<file path="config.mk">
export PLATFORM = ihp-sg13g2
export DESIGN_NAME = qpmm_seq_flat
export DESIGN_NICKNAME = d
export VERILOG_FILES = /design/src/rtl/qpmm_pkg.sv /design/src/rtl/qpmm_seq_if.sv /design/src/rtl/qpmm_track.sv /design/src/rtl/qpmm_seq.sv /design/src/flat_wrapper.sv
export SDC_FILE = /design/constraint.sdc
export NUM_CORES = 1
export LEC_CHECK = 0
export BUFFER_PORTS_ARGS = -buffer_cell sg13g2_buf_4
export CAP_MARGIN = 5
export CORE_AREA = 18 18 555 558
export DETAILED_ROUTE_END_ITERATION = 8
export DIE_AREA = 0 0 573 576
export PLACE_DENSITY = 0.51
export SLEW_MARGIN = 40
export SYNTH_ARGS = -nofsm -noshare
export SYNTH_HDL_FRONTEND = slang
export SYNTH_SLANG_ARGS = --single-unit
</file>
<file path="constraint.sdc">
create_clock -name clk -period 3.3 [get_ports clk]
set_input_delay 0.495 -clock clk [delete_from_list [all_inputs] [get_ports clk]]
set_output_delay 0.495 -clock clk [all_outputs]
set_load 0.02 [all_outputs]
</file>
<file path="src/rtl/qpmm_pkg.sv">
// qpmm_pkg: shared widths, latencies and record types for the QPMM command sequencer
package qpmm_pkg;
    localparam int WORD_W  = 272;
    localparam int ADDR_W  = 8;
    localparam int RD_LAT  = 2;
    localparam int MUL_LAT = 34;
    localparam int LAT     = RD_LAT + 1 + MUL_LAT;
    localparam int CNT_W   = 16;
    typedef logic [WORD_W-1:0] word_t;
    typedef logic [ADDR_W-1:0] addr_t;
    typedef struct packed {addr_t src_a, src_b, dst;} cmd_t;
    typedef struct packed {logic v; addr_t dst;} trk_t;
endpackage

</file>
<file path="src/rtl/qpmm_seq_if.sv">
// qpmm_seq_if: command handshake carrying one (src_a, src_b, dst) triple
interface qpmm_seq_if;
    import qpmm_pkg::*;
    logic  valid;
    logic  ready;
    addr_t src_a;
    addr_t src_b;
    addr_t dst;
    modport master(output valid, src_a, src_b, dst, input ready);
    modport slave(input valid, src_a, src_b, dst, output ready);
endinterface

</file>
<file path="src/rtl/qpmm_track.sv">
// qpmm_track: LAT-deep in-flight destination tracker with read-after-write hazard lookup
module qpmm_track
    import qpmm_pkg::*;
(
    input  logic  clk,
    input  logic  rst,
    input  logic  push,
    input  addr_t push_dst,
    input  addr_t q_a,
    input  addr_t q_b,
    output logic  hazard,
    output trk_t  tail,
    output logic  busy
);
    trk_t trk [LAT];
    always_ff @(posedge clk) begin
        if (rst) begin
            for (int i = 0; i < LAT; i++) trk[i] <= '0;
        end else begin
            trk[0] <= '{v: push, dst: push_dst};
            for (int i = 1; i < LAT; i++) trk[i] <= trk[i-1];
        end
    end
    always_comb begin
        hazard = 1'b0;
        busy   = 1'b0;
        for (int i = 0; i < LAT; i++) begin
            hazard = hazard | (trk[i].v && (trk[i].dst == q_a || trk[i].dst == q_b));
            busy   = busy | trk[i].v;
        end
    end
    assign tail = trk[LAT-1];
endmodule

</file>
<file path="src/rtl/qpmm_seq.sv">
// qpmm_seq: issues operand reads, feeds the Montgomery multiplier and retires results in order
module qpmm_seq
    import qpmm_pkg::*;
(
    input  logic             clk,
    input  logic             rst,
    qpmm_seq_if.slave        cmd,
    output addr_t            rd_addr_a,
    output addr_t            rd_addr_b,
    input  word_t            rd_data_a,
    input  word_t            rd_data_b,
    output word_t            mul_a,
    output word_t            mul_b,
    input  word_t            mul_z,
    output logic             wr_en,
    output addr_t            wr_addr,
    output word_t            wr_data,
    output logic             busy,
    output logic [CNT_W-1:0] done_cnt
);
    logic  hazard;
    logic  trk_busy;
    logic  accept;
    trk_t  tail;
    assign cmd.ready = !rst && !hazard;
    assign accept    = cmd.valid && cmd.ready;
    qpmm_track u_track (
        .clk      (clk),
        .rst      (rst),
        .push     (accept),
        .push_dst (cmd.dst),
        .q_a      (cmd.src_a),
        .q_b      (cmd.src_b),
        .hazard   (hazard),
        .tail     (tail),
        .busy     (trk_busy)
    );
    // The tail leaves the tracker into the write stage, so the destination being written no longer stalls readers
    always_ff @(posedge clk) begin
        if (rst) begin
            rd_addr_a <= '0;
            rd_addr_b <= '0;
            mul_a     <= '0;
            mul_b     <= '0;
            wr_en     <= 1'b0;
            wr_addr   <= '0;
            done_cnt  <= '0;
        end else begin
            if (accept) begin
                rd_addr_a <= cmd.src_a;
                rd_addr_b <= cmd.src_b;
            end
            mul_a    <= rd_data_a;
            mul_b    <= rd_data_b;
            wr_en    <= tail.v;
            wr_addr  <= tail.dst;
            done_cnt <= wr_en ? done_cnt + 1'b1 : done_cnt;
        end
    end
    assign wr_data = mul_z;
    assign busy    = trk_busy || wr_en;
endmodule

</file>
<file path="src/flat_wrapper.sv">
// flat-port wrapper written by rule: the top's interface ports become plain ports
module qpmm_seq_flat import qpmm_pkg::*;
  (clk, rst, rd_addr_a, rd_addr_b, rd_data_a, rd_data_b, mul_a, mul_b, mul_z, wr_en, wr_addr, wr_data, busy, done_cnt, cmd_valid, cmd_src_a, cmd_src_b, cmd_dst, cmd_ready);
  qpmm_seq_if cmd_i ();
  input  logic clk;
  input  logic rst;
  output addr_t rd_addr_a;
  output addr_t rd_addr_b;
  input  word_t rd_data_a;
  input  word_t rd_data_b;
  output word_t mul_a;
  output word_t mul_b;
  input  word_t mul_z;
  output logic wr_en;
  output addr_t wr_addr;
  output word_t wr_data;
  output logic busy;
  output logic [CNT_W-1:0] done_cnt;
  input wire logic [$bits(cmd_i.valid)-1:0] cmd_valid;
  input wire logic [$bits(cmd_i.src_a)-1:0] cmd_src_a;
  input wire logic [$bits(cmd_i.src_b)-1:0] cmd_src_b;
  input wire logic [$bits(cmd_i.dst)-1:0] cmd_dst;
  output wire logic [$bits(cmd_i.ready)-1:0] cmd_ready;
  assign cmd_i.valid = cmd_valid;
  assign cmd_i.src_a = cmd_src_a;
  assign cmd_i.src_b = cmd_src_b;
  assign cmd_i.dst = cmd_dst;
  assign cmd_ready = cmd_i.ready;
  qpmm_seq u_core (.clk(clk), .rst(rst), .cmd(cmd_i), .rd_addr_a(rd_addr_a), .rd_addr_b(rd_addr_b), .rd_data_a(rd_data_a), .rd_data_b(rd_data_b), .mul_a(mul_a), .mul_b(mul_b), .mul_z(mul_z), .wr_en(wr_en), .wr_addr(wr_addr), .wr_data(wr_data), .busy(busy), .done_cnt(done_cnt));
endmodule
</file>
==> results.json, run 1 <==
{
  "drc": 0,
  "required_ns": 2.80,
  "n_tap_cell": 0,
  "period_share": 0.893,
  "die_h_um": 576,
  "yosys.cell_types.count": 28,
  "synth_top_area_cell": "dfrbpq_1",
  "viasPerCell": 5.26,
  "synth_top_flop_cell": "dfrbpq_1",
  "drive_above_1_share": 0.266,
  "placedCellCount": 5076,
  "worst_pin_slew_ns": 0.427,
  "powerDensity_mw_per_mm2": 296,
  "ff2ff_setup_slack_ns": 1.16,
  "ant_nets": 0,
  "critPathLaunchType": "input port",
  "clk_pin_slew_ns": 0.02,
  "finalHoldViolations": 0,
  "max-slew-margin-rel": 0.830,
  "worstSetupPathType": "in -> out",
  "clock_latency_ns": 0.42,
  "ios": 1702,
  "cts_buffer_depth": 4,
  "synthesis.area_mm2": 0.0705,
  "std_cell_rows": 142,
  "comb_power_share": 0.072,
  "slew_viol_final": 0,
  "ys_top_cells_by_count": "nor2b_1, dfrbpq_1, xor2_1",
  "instances_no_fill": 5259,
  "antenna_found_initial": 4,
  "cts_tree": "done",
  "finalSetupTns_ns": 0,
  "place_congestion": 0.593,
  "metal3_usage": 0.197,
  "violations": "max-fanout violations",
  "hold_path.class": "in -> reg",
  "h-tree-depth": 5,
  "yosysSeqAreaShare": 0.638,
  "top_usage_layer": "Metal2",
  "cts_resized": 0,
  "p_leak_uw": 12.6,
  "firstDrtPassIters": 4,
  "pwr-share-clk": 0.398,
  "layout_setup_ws_ns": 0.353,
  "power.share.sequential": 0.530,
  "ctsRootBufferMaster": "buf_16",
  "use_metal4": 0.0110,
  "critical_path_arrival_ns": 2.45,
  "drv_fanout": 1,
  "num_vias": 27700,
  "ys_seq_elements": 918,
  "dieArea_mm2": 0.330,
  "wirelength_um": 306000,
  "fin_nets": 6085,
  "syn_inst": 3188,
  "numClockSinks": 918,
  "fin_crit_ns": 2.95,
  "overflow": 0,
  "hpwl_um": 269000,
  "end_kind": "output port",
  "dp_slack_ns": 0.0697,
  "grt_pass1_wl_um": 378000,
  "yosys-top-cells-area": "dfrbpq_1, xor2_1, nor2b_1, buf_1, nor4_1",
  "setup_violations": 0,
  "coreArea_mm2": 0.288,
  "cap_violations": 0,
  "yosysMostFrequentCell": "nor2b_1",
  "internal_power_uw": 24200,
  "postCtsHoldBufs": 0,
  "wire_per_inst_um": 58.1,
  "drtIter0Drc": 1597,
  "clock_skew_ns": 0.0144,
  "yosysWarnings": 1,
  "p_sw_frac": 0.172,
  "syn2layout_area_growth_pct": 40.4,
  "cts_setup_buffers": 0,
  "path_max_fanout": 8,
  "synth_top_area_share": 0.638,
  "start_util": 0.245,
  "fmax_ghz": 0.339,
  "ir_worst_vdd_mv": 5.95,
  "rsz0062_at_grt": "false",
  "status": "finished with violations",
  "p_sw_uw": 5050,
  "grt_pass1_vias": 28900,
  "finalPower_uw": 29300,
  "place.port_buffers": 1157,
  "die_w_um": 573,
  "cts_buffers": 164,
  "grt_max_degree": 17,
  "grtUsagemetal2": 0.238,
  "grt_usage": 0.115,
  "syn_avg_cell_area_um2": 22.1
}
==> final cells by class <==
type / count / area [um^2]
Clock inverter: 1 / 7.26
Clock buffer: 177 / 8030
Antenna cell: 5 / 27.2
Tie cell: 918 / 6660
Timing Repair Buffer: 1433 / 19000
Fill cell: 18100 / 189000
Multi-Input combinational cell: 1805 / 20300
Inverter: 2 / 10.9
Sequential cell: 918 / 45000
==> critical path: stages <==
cell	delay [ns]
buf_4	0.13
buf_8	0.12
buf_1	0.22
xor2_1	0.17
nor4_1	0.06
a22oi_1	0.19
nor2b_1	0.13
nor4_2	0.22
nand4_1	0.29
nor3_2	0.23
buf_4	0.18
==> per-layer routing <==
metal / vias to the layer above / share of wire / wire [um]
Metal1: 13800 / - / -
Metal2: 13200 / 0.46 / 141000
Metal3: 555 / 0.47 / 144000
Metal4: 100 / 0.029 / 8780
Metal5: - / 0.039 / 12100
==> flip-flops by register name, summed over array words and instances (netlist names) <==
signal              flops
u_core.u_track.trk    333
u_core.rd_addr_b        8
u_core.wr_en            1
u_core.rd_addr_a        8
u_core.wr_addr          8
u_core.mul_b          272
u_core.mul_a          272
u_core.done_cnt        16
==> logic make-up after synthesis <==
group,after synthesis,synth area share
AO/OA/AOI/OAI,37,0.00569
other,1,0.000103
AND/OR/NAND/NOR,1144,0.152
flip-flops,918,0.638
XOR/XNOR,608,0.125
multiplexers,16,0.00412
buffers and inverters,464,0.0745
==> worst paths after layout <==
path | start | end | cells past startpoint
min reg2reg | u_core.u_track.trk[33][8] | u_core.u_track.trk[34][8] | 1
min | rd_data_a[161] | u_core.mul_a[161] | 2
max reg2reg | u_core.u_track.trk[11][4] | u_core.rd_addr_a[4] | 9
max | cmd_src_b[2] | cmd_ready | 11
==> through the flow <==
stage	utilization	cell area (um^2)	hold WS (ns)
2_1_floorplan	-	77200	0.263
3_5_place_dp	0.316	90900	0.279
3_3_place_gp	0.316	90900	0.275
6_report	0.344	99000	0.219
4_1_cts	0.344	99000	0.0846
5_1_grt	0.344	99000	0.0787
==> cells in the final DEF (no fill, tap or decap), types with 18 or more instances in the layout <==
master    synthesis  final
buf_16           22    177
tiehi             1    918
xor2_1          601    601
nand2b_1         18     18
buf_2             2     37
buf_1           374    223
nor4_1          157    157
buf_4             0   1168
dfrbpq_1        918    918
nor2b_1         921    921
a22oi_1          37     37
==> power groups by stage <==
stage	clock network, uW	logic (uW)	registers (uW)
after CTS	11800	2110	15500
after floorplan	0	944	15800
after global placement	0	2110	15600
after detailed placement	0	2100	15600
final	11700	2100	15500
after global routing	12200	2250	15500
Power figures use the tool's default switching activity.
==> inputs of run 2 (changes only) <==
--- a/config.mk
+++ b/config.mk
@@ -7,10 +7,12 @@
 export LEC_CHECK = 0
 export BUFFER_PORTS_ARGS = -buffer_cell sg13g2_buf_4
 export CAP_MARGIN = 5
+export CELL_PAD_IN_SITES_DETAIL_PLACEMENT = 1
+export CELL_PAD_IN_SITES_GLOBAL_PLACEMENT = 1
 export CORE_AREA = 18 18 555 558
 export DETAILED_ROUTE_END_ITERATION = 8
 export DIE_AREA = 0 0 573 576
-export PLACE_DENSITY = 0.51
+export PLACE_DENSITY = 0.6
 export SLEW_MARGIN = 40
 export SYNTH_ARGS = -nofsm -noshare
 export SYNTH_HDL_FRONTEND = slang
==> results.json, run 2 (synthesis gave the netlist of run 1 again) <==
{
  "std_cell_rows": 142,
  "die_w_um": 573,
  "crit_buf_inv": 5,
  "power.share.sequential": 0.530,
  "cts_setup_buffers": 0,
  "cts_buffer_depth": 4,
  "h-tree-depth": 5,
  "cts_tree": "done",
  "hold_path.class": "in -> reg",
  "critPathLaunchType": "input port",
  "powerDensity_mw_per_mm2": 296,
  "n_tap_cell": 0,
  "firstDrtPassIters": 4,
  "grt_pass1_wl_um": 386000,
  "fin_util": 0.344,
  "cts_resized": 0,
  "ios": 1702,
  "fmax_ghz": 0.332,
  "start_util": 0.245,
  "ff2ff_setup_slack_ns": 1.23,
  "end_kind": "output port",
  "hpwl_um": 273000,
  "drv_fanout": 1,
  "crit_family": "simple AND/OR/NAND/NOR gates",
  "cts_buffers": 164,
  "maxUsedRoutingLayer": "Metal5",
  "drive_above_1_share": 0.266,
  "worst_pin_slew_ns": 0.433,
  "worstSetupPathType": "in -> out",
  "num_vias": 27400,
  "p_leak_uw": 12.2,
  "wirelength_um": 310000,
  "clock_latency_ns": 0.42,
  "required_ns": 2.80,
  "rsz0062_at_grt": "false",
  "p_sw_frac": 0.172,
  "pwr-share-clk": 0.398,
  "antenna_found_initial": 8,
  "ant_nets": 0,
  "max-slew-margin-rel": 0.827,
  "cp_cell_sequence": "buf_4 -> buf_8 -> buf_2 -> xor2_1 -> nor4_1 -> a22oi_1 -> nor2b_1 -> nor4_2 -> nand4_1 -> nor3_1 -> buf_1 -> buf_4",
  "grt_usage": 0.117,
  "wl_metal2_um": 141000,
  "place.port_buffers": 1157,
  "violations": "max-fanout violations",
  "internal_power_uw": 24200,
  "finalSetupTns_ns": 0,
  "slew_viol_final": 0,
  "drc": 0,
  "grt_max_degree": 17,
  "wire_per_inst_um": 58.9,
  "critPathMaxStageDelay_ns": 0.36,
  "critical_path_arrival_ns": 2.52,
  "numClockSinks": 918,
  "ctsRootBufferMaster": "buf_16",
  "overflow": 0,
  "syn2layout_area_growth_pct": 40.7,
  "fin_crit_ns": 3.02,
  "dieArea_mm2": 0.330,
  "cap_violations": 0,
  "largestRegisters": "u_core.u_track.trk: 333 flops, u_core.mul_a: 272 flops, u_core.mul_b: 272 flops",
  "clk_pin_slew_ns": 0.02,
  "setup_violations": 0,
  "status": "finished with violations",
  "viasPerCell": 5.21,
  "drtIter0Drc": 1465,
  "ir_worst_vdd_mv": 6.77,
  "die_h_um": 576,
  "path_max_fanout": 8,
  "p_sw_uw": 5050,
  "postCtsHoldBufs": 0,
  "place_congestion": 0.592,
  "cp_common_cell": "buf_4",
  "largest_register": "u_core.u_track.trk",
  "largest_register_ffs": 333,
  "clock_skew_ns": 0.0182,
  "cp_slowest_cell": "nor3_1",
  "layout_common_cells": "buf_4, nor2b_1, dfrbpq_1, tiehi, xor2_1",
  "final_common_cell": "buf_4",
  "period_share": 0.914,
  "route.metal3.wl_um": 148000,
  "grt_pass1_vias": 29300,
  "finalHoldViolations": 0,
  "wl_metal4_um": 7640,
  "coreArea_mm2": 0.288,
  "fin_nets": 6085,
  "comb_power_share": 0.072
}
[run 2: worst paths after layout]
kind / from / cells after the start / endpoint
setup / recovery: cmd_src_b[1] / 12 / cmd_ready
hold / removal: rd_data_b[37] / 2 / u_core.mul_b[37]
setup reg to reg: u_core.wr_en / 9 / u_core.done_cnt[15]
hold reg to reg: u_core.u_track.trk[4][8] / 1 / u_core.u_track.trk[5][8]
[run 2: stage by stage]
stage | hold WS, ns | setup WS [ns] | power, uW | instance area (um^2) | cells
after floorplan | 0.263 | 1.31 | 16700 | 77200 | 4105
after global placement | 0.276 | 0.146 | 17700 | 91100 | 5076
after detailed placement | 0.277 | 0.209 | 17700 | 91100 | 5076
after CTS | 0.0924 | 0.195 | 29400 | 99200 | 5254
after global routing | 0.0995 | 0.0598 | 30100 | 99200 | 5254
final | 0.224 | 0.284 | 29300 | 99200 | 5257
[run 2: worst reg2reg max path: stages, from the launching register on]
cell	delay [ns]
dfrbpq_1	0.22
buf_1	0.31
and4_1	0.29
and3_1	0.19
and4_1	0.23
and4_2	0.22
and2_2	0.13
nand4_1	0.17
xor2_1	0.15
nor2_2	0.05
[run 2: area by class of cell]
class / count / area, um^2
Clock buffer: 177 / 8030
Inverter: 2 / 10.9
Sequential cell: 918 / 45000
Clock inverter: 1 / 7.26
Antenna cell: 3 / 16.3
Multi-Input combinational cell: 1805 / 20300
Timing Repair Buffer: 1433 / 19200
Tie cell: 918 / 6660
Fill cell: 19400 / 189000
[run 2: layer usage]
layer	up-vias	GRT usage
Metal3	590	0.202
Metal4	112	0.00766
Metal5	-	0.0180
Metal1	13800	-
Metal2	12900	0.241
[run 2: power by group through the flow]
stage / clock network [uW] / logic, uW / registers, uW
after detailed placement: 0 / 2100 / 15600
after floorplan: 0 / 944 / 15800
after global placement: 0 / 2100 / 15600
final: 11700 / 2110 / 15500
after CTS: 11800 / 2110 / 15500
after global routing: 12300 / 2250 / 15500
==> inputs of run 3 (changes only) <==
--- a/config.mk
+++ b/config.mk
@@ -13,6 +13,7 @@
 export DETAILED_ROUTE_END_ITERATION = 8
 export DIE_AREA = 0 0 573 576
 export PLACE_DENSITY = 0.6
+export RECOVER_POWER = 50
 export SLEW_MARGIN = 40
 export SYNTH_ARGS = -nofsm -noshare
 export SYNTH_HDL_FRONTEND = slang
==> results.json, run 3 (synthesis gave the netlist of run 1 again) <==
{
  "numClockSinks": 918,
  "n_tap_cell": 0,
  "critPathLaunchType": "input port",
  "rsz0062_at_grt": "false",
  "grt_usage": 0.117,
  "wl_metal2_um": 141000,
  "clock_skew_ns": 0.0174,
  "worstSetupPathType": "in -> out",
  "cap_violations": 0,
  "reg2regPathDepth": 9,
  "route.metal3.wl_um": 148000,
  "place.port_buffers": 1157,
  "slew_viol_final": 0,
  "largest_register_ffs": 333,
  "required_ns": 2.80,
  "ir_worst_vdd_mv": 6.78,
  "ff2ff_setup_slack_ns": 1.23,
  "comb_power_share": 0.072,
  "critPathMaxStageDelay_ns": 0.36,
  "num_vias": 27400,
  "wl_metal4_um": 7870,
  "grt_pass1_wl_um": 386000,
  "postCtsHoldBufs": 0,
  "viasPerCell": 5.21,
  "final_common_cell": "buf_4",
  "place_congestion": 0.592,
  "cp_slowest_cell": "nor3_1",
  "pwr-share-clk": 0.398,
  "hpwl_um": 273000,
  "coreArea_mm2": 0.288,
  "clk_pin_slew_ns": 0.03,
  "status": "finished with violations",
  "post_dp_cell_area_mm2": 0.0911,
  "grt_pass1_vias": 29300,
  "worst_pin_slew_ns": 0.495,
  "p_sw_frac": 0.172,
  "hold_path.class": "in -> reg",
  "max-slew-margin-rel": 0.803,
  "fin_nets": 6085,
  "regToRegEndpoint": "u_core.done_cnt[15]",
  "ctsRootBufferMaster": "buf_16",
  "ios": 1702,
  "cp_cell_sequence": "buf_4 -> buf_8 -> buf_2 -> xor2_1 -> nor4_1 -> a22oi_1 -> nor2b_1 -> nor4_2 -> nand4_1 -> nor3_1 -> buf_1 -> buf_4",
  "fmax_ghz": 0.333,
  "largestRegisters": "u_core.u_track.trk: 333 flops, u_core.mul_a: 272 flops, u_core.mul_b: 272 flops",
  "p_sw_uw": 5050,
  "fill_cells": 19400,
  "internal_power_uw": 24200,
  "critical_path_arrival_ns": 2.51,
  "h-tree-depth": 5,
  "ant_nets": 0,
  "whs_path_depth": 2,
  "fin_crit_ns": 3.00,
  "fin_area_mm2": 0.0990,
  "layout_common_cells": "buf_4, nor2b_1, dfrbpq_1, tiehi, xor2_1",
  "die_h_um": 576,
  "overflow": 0,
  "finalPower_uw": 29300,
  "cts_buffers": 164,
  "grt_max_degree": 17,
  "die_w_um": 573,
  "power.share.sequential": 0.530,
  "timing.hold.worst_endpoint": "u_core.mul_a[253]",
  "cts_buffer_depth": 4,
  "start_util": 0.245,
  "syn2layout_area_growth_pct": 40.4,
  "antenna_found_initial": 8,
  "p_leak_uw": 12.2,
  "wirelength_um": 310000,
  "dieArea_mm2": 0.330,
  "largest_register": "u_core.u_track.trk",
  "finalHoldViolations": 0,
  "violations": "max-fanout violations",
  "std_cell_rows": 142,
  "powerDensity_mw_per_mm2": 296,
  "cts_setup_buffers": 0,
  "drv_fanout": 1,
  "setup_violations": 0,
  "wire_per_inst_um": 58.9,
  "drc": 0,
  "r2r-start": "u_core.wr_en",
  "drtIter0Drc": 1464,
  "period_share": 0.909,
  "cts_tree": "done",
  "worstHoldStart": "rd_data_a[253]",
  "drive_above_1_share": 0.263,
  "clock_latency_ns": 0.42,
  "path_max_fanout": 8,
  "firstDrtPassIters": 5,
  "cp_common_cell": "buf_4",
  "finalSetupTns_ns": 0,
  "cts_resized": 0,
  "end_kind": "output port"
}
[run 3: power groups by stage]
stage / clock (uW) / sequential [uW] / combinational, uW
CTS: 11800 / 15500 / 2110
global route: 12300 / 15500 / 2250
floorplan: 0 / 15800 / 944
finish: 11700 / 15500 / 2100
detailed placement: 0 / 15600 / 2100
global placement: 0 / 15600 / 2100
[run 3: per-stage QoR]
step | util | hold slack (ns) | setup slack (ns) | instances
2_1_floorplan | - | 0.263 | 1.31 | 4105
3_3_place_gp | 0.316 | 0.276 | 0.146 | 5076
3_5_place_dp | 0.316 | 0.277 | 0.209 | 5076
4_1_cts | 0.344 | 0.0924 | 0.195 | 5254
5_1_grt | 0.344 | 0.0995 | 0.0598 | 5254
6_report | 0.344 | 0.223 | 0.299 | 5255
[run 3: worst max-delay path: cells and delay by family]
kind	cells	cell delay (ns)
compound gates	1	0.19
buf+inv	5	0.73
xor+xnor	1	0.15
simple gates	5	0.92
[run 3: metal layers]
| layer | share of wire | up-vias | global-route usage |
|---|---|---|---|
| Metal1 | - | 13800 | - |
| Metal2 | 0.45 | 12900 | 0.241 |
| Metal3 | 0.48 | 584 | 0.202 |
| Metal4 | 0.025 | 112 | 0.00766 |
| Metal5 | 0.041 | - | 0.0180 |
[run 3: cell type report]
| type | count | area, um^2 | share of cell area |
|---|---|---|---|
| Antenna cell | 1 | 5.44 | 0.0000550 |
| Clock buffer | 177 | 8030 | 0.0811 |
| Clock inverter | 1 | 7.26 | 0.0000733 |
| Inverter | 2 | 10.9 | 0.000110 |
| Multi-Input combinational cell | 1805 | 20300 | 0.205 |
| Sequential cell | 918 | 45000 | 0.454 |
| Tie cell | 918 | 6660 | 0.0673 |
| Timing Repair Buffer | 1433 | 19000 | 0.192 |
[run 3: worst max-delay path by stage]
stage | startpoint | end | slack (ns) | cells after the start
after floorplan | cmd_src_b[1] | cmd_ready | 1.31 | 10
after global placement | cmd_src_b[5] | cmd_ready | 0.15 | 11
after detailed placement | cmd_src_b[1] | cmd_ready | 0.21 | 12
after CTS | cmd_src_a[7] | cmd_ready | 0.19 | 12
after global routing | cmd_src_a[7] | cmd_ready | 0.06 | 12
final | cmd_src_b[1] | cmd_ready | 0.30 | 12
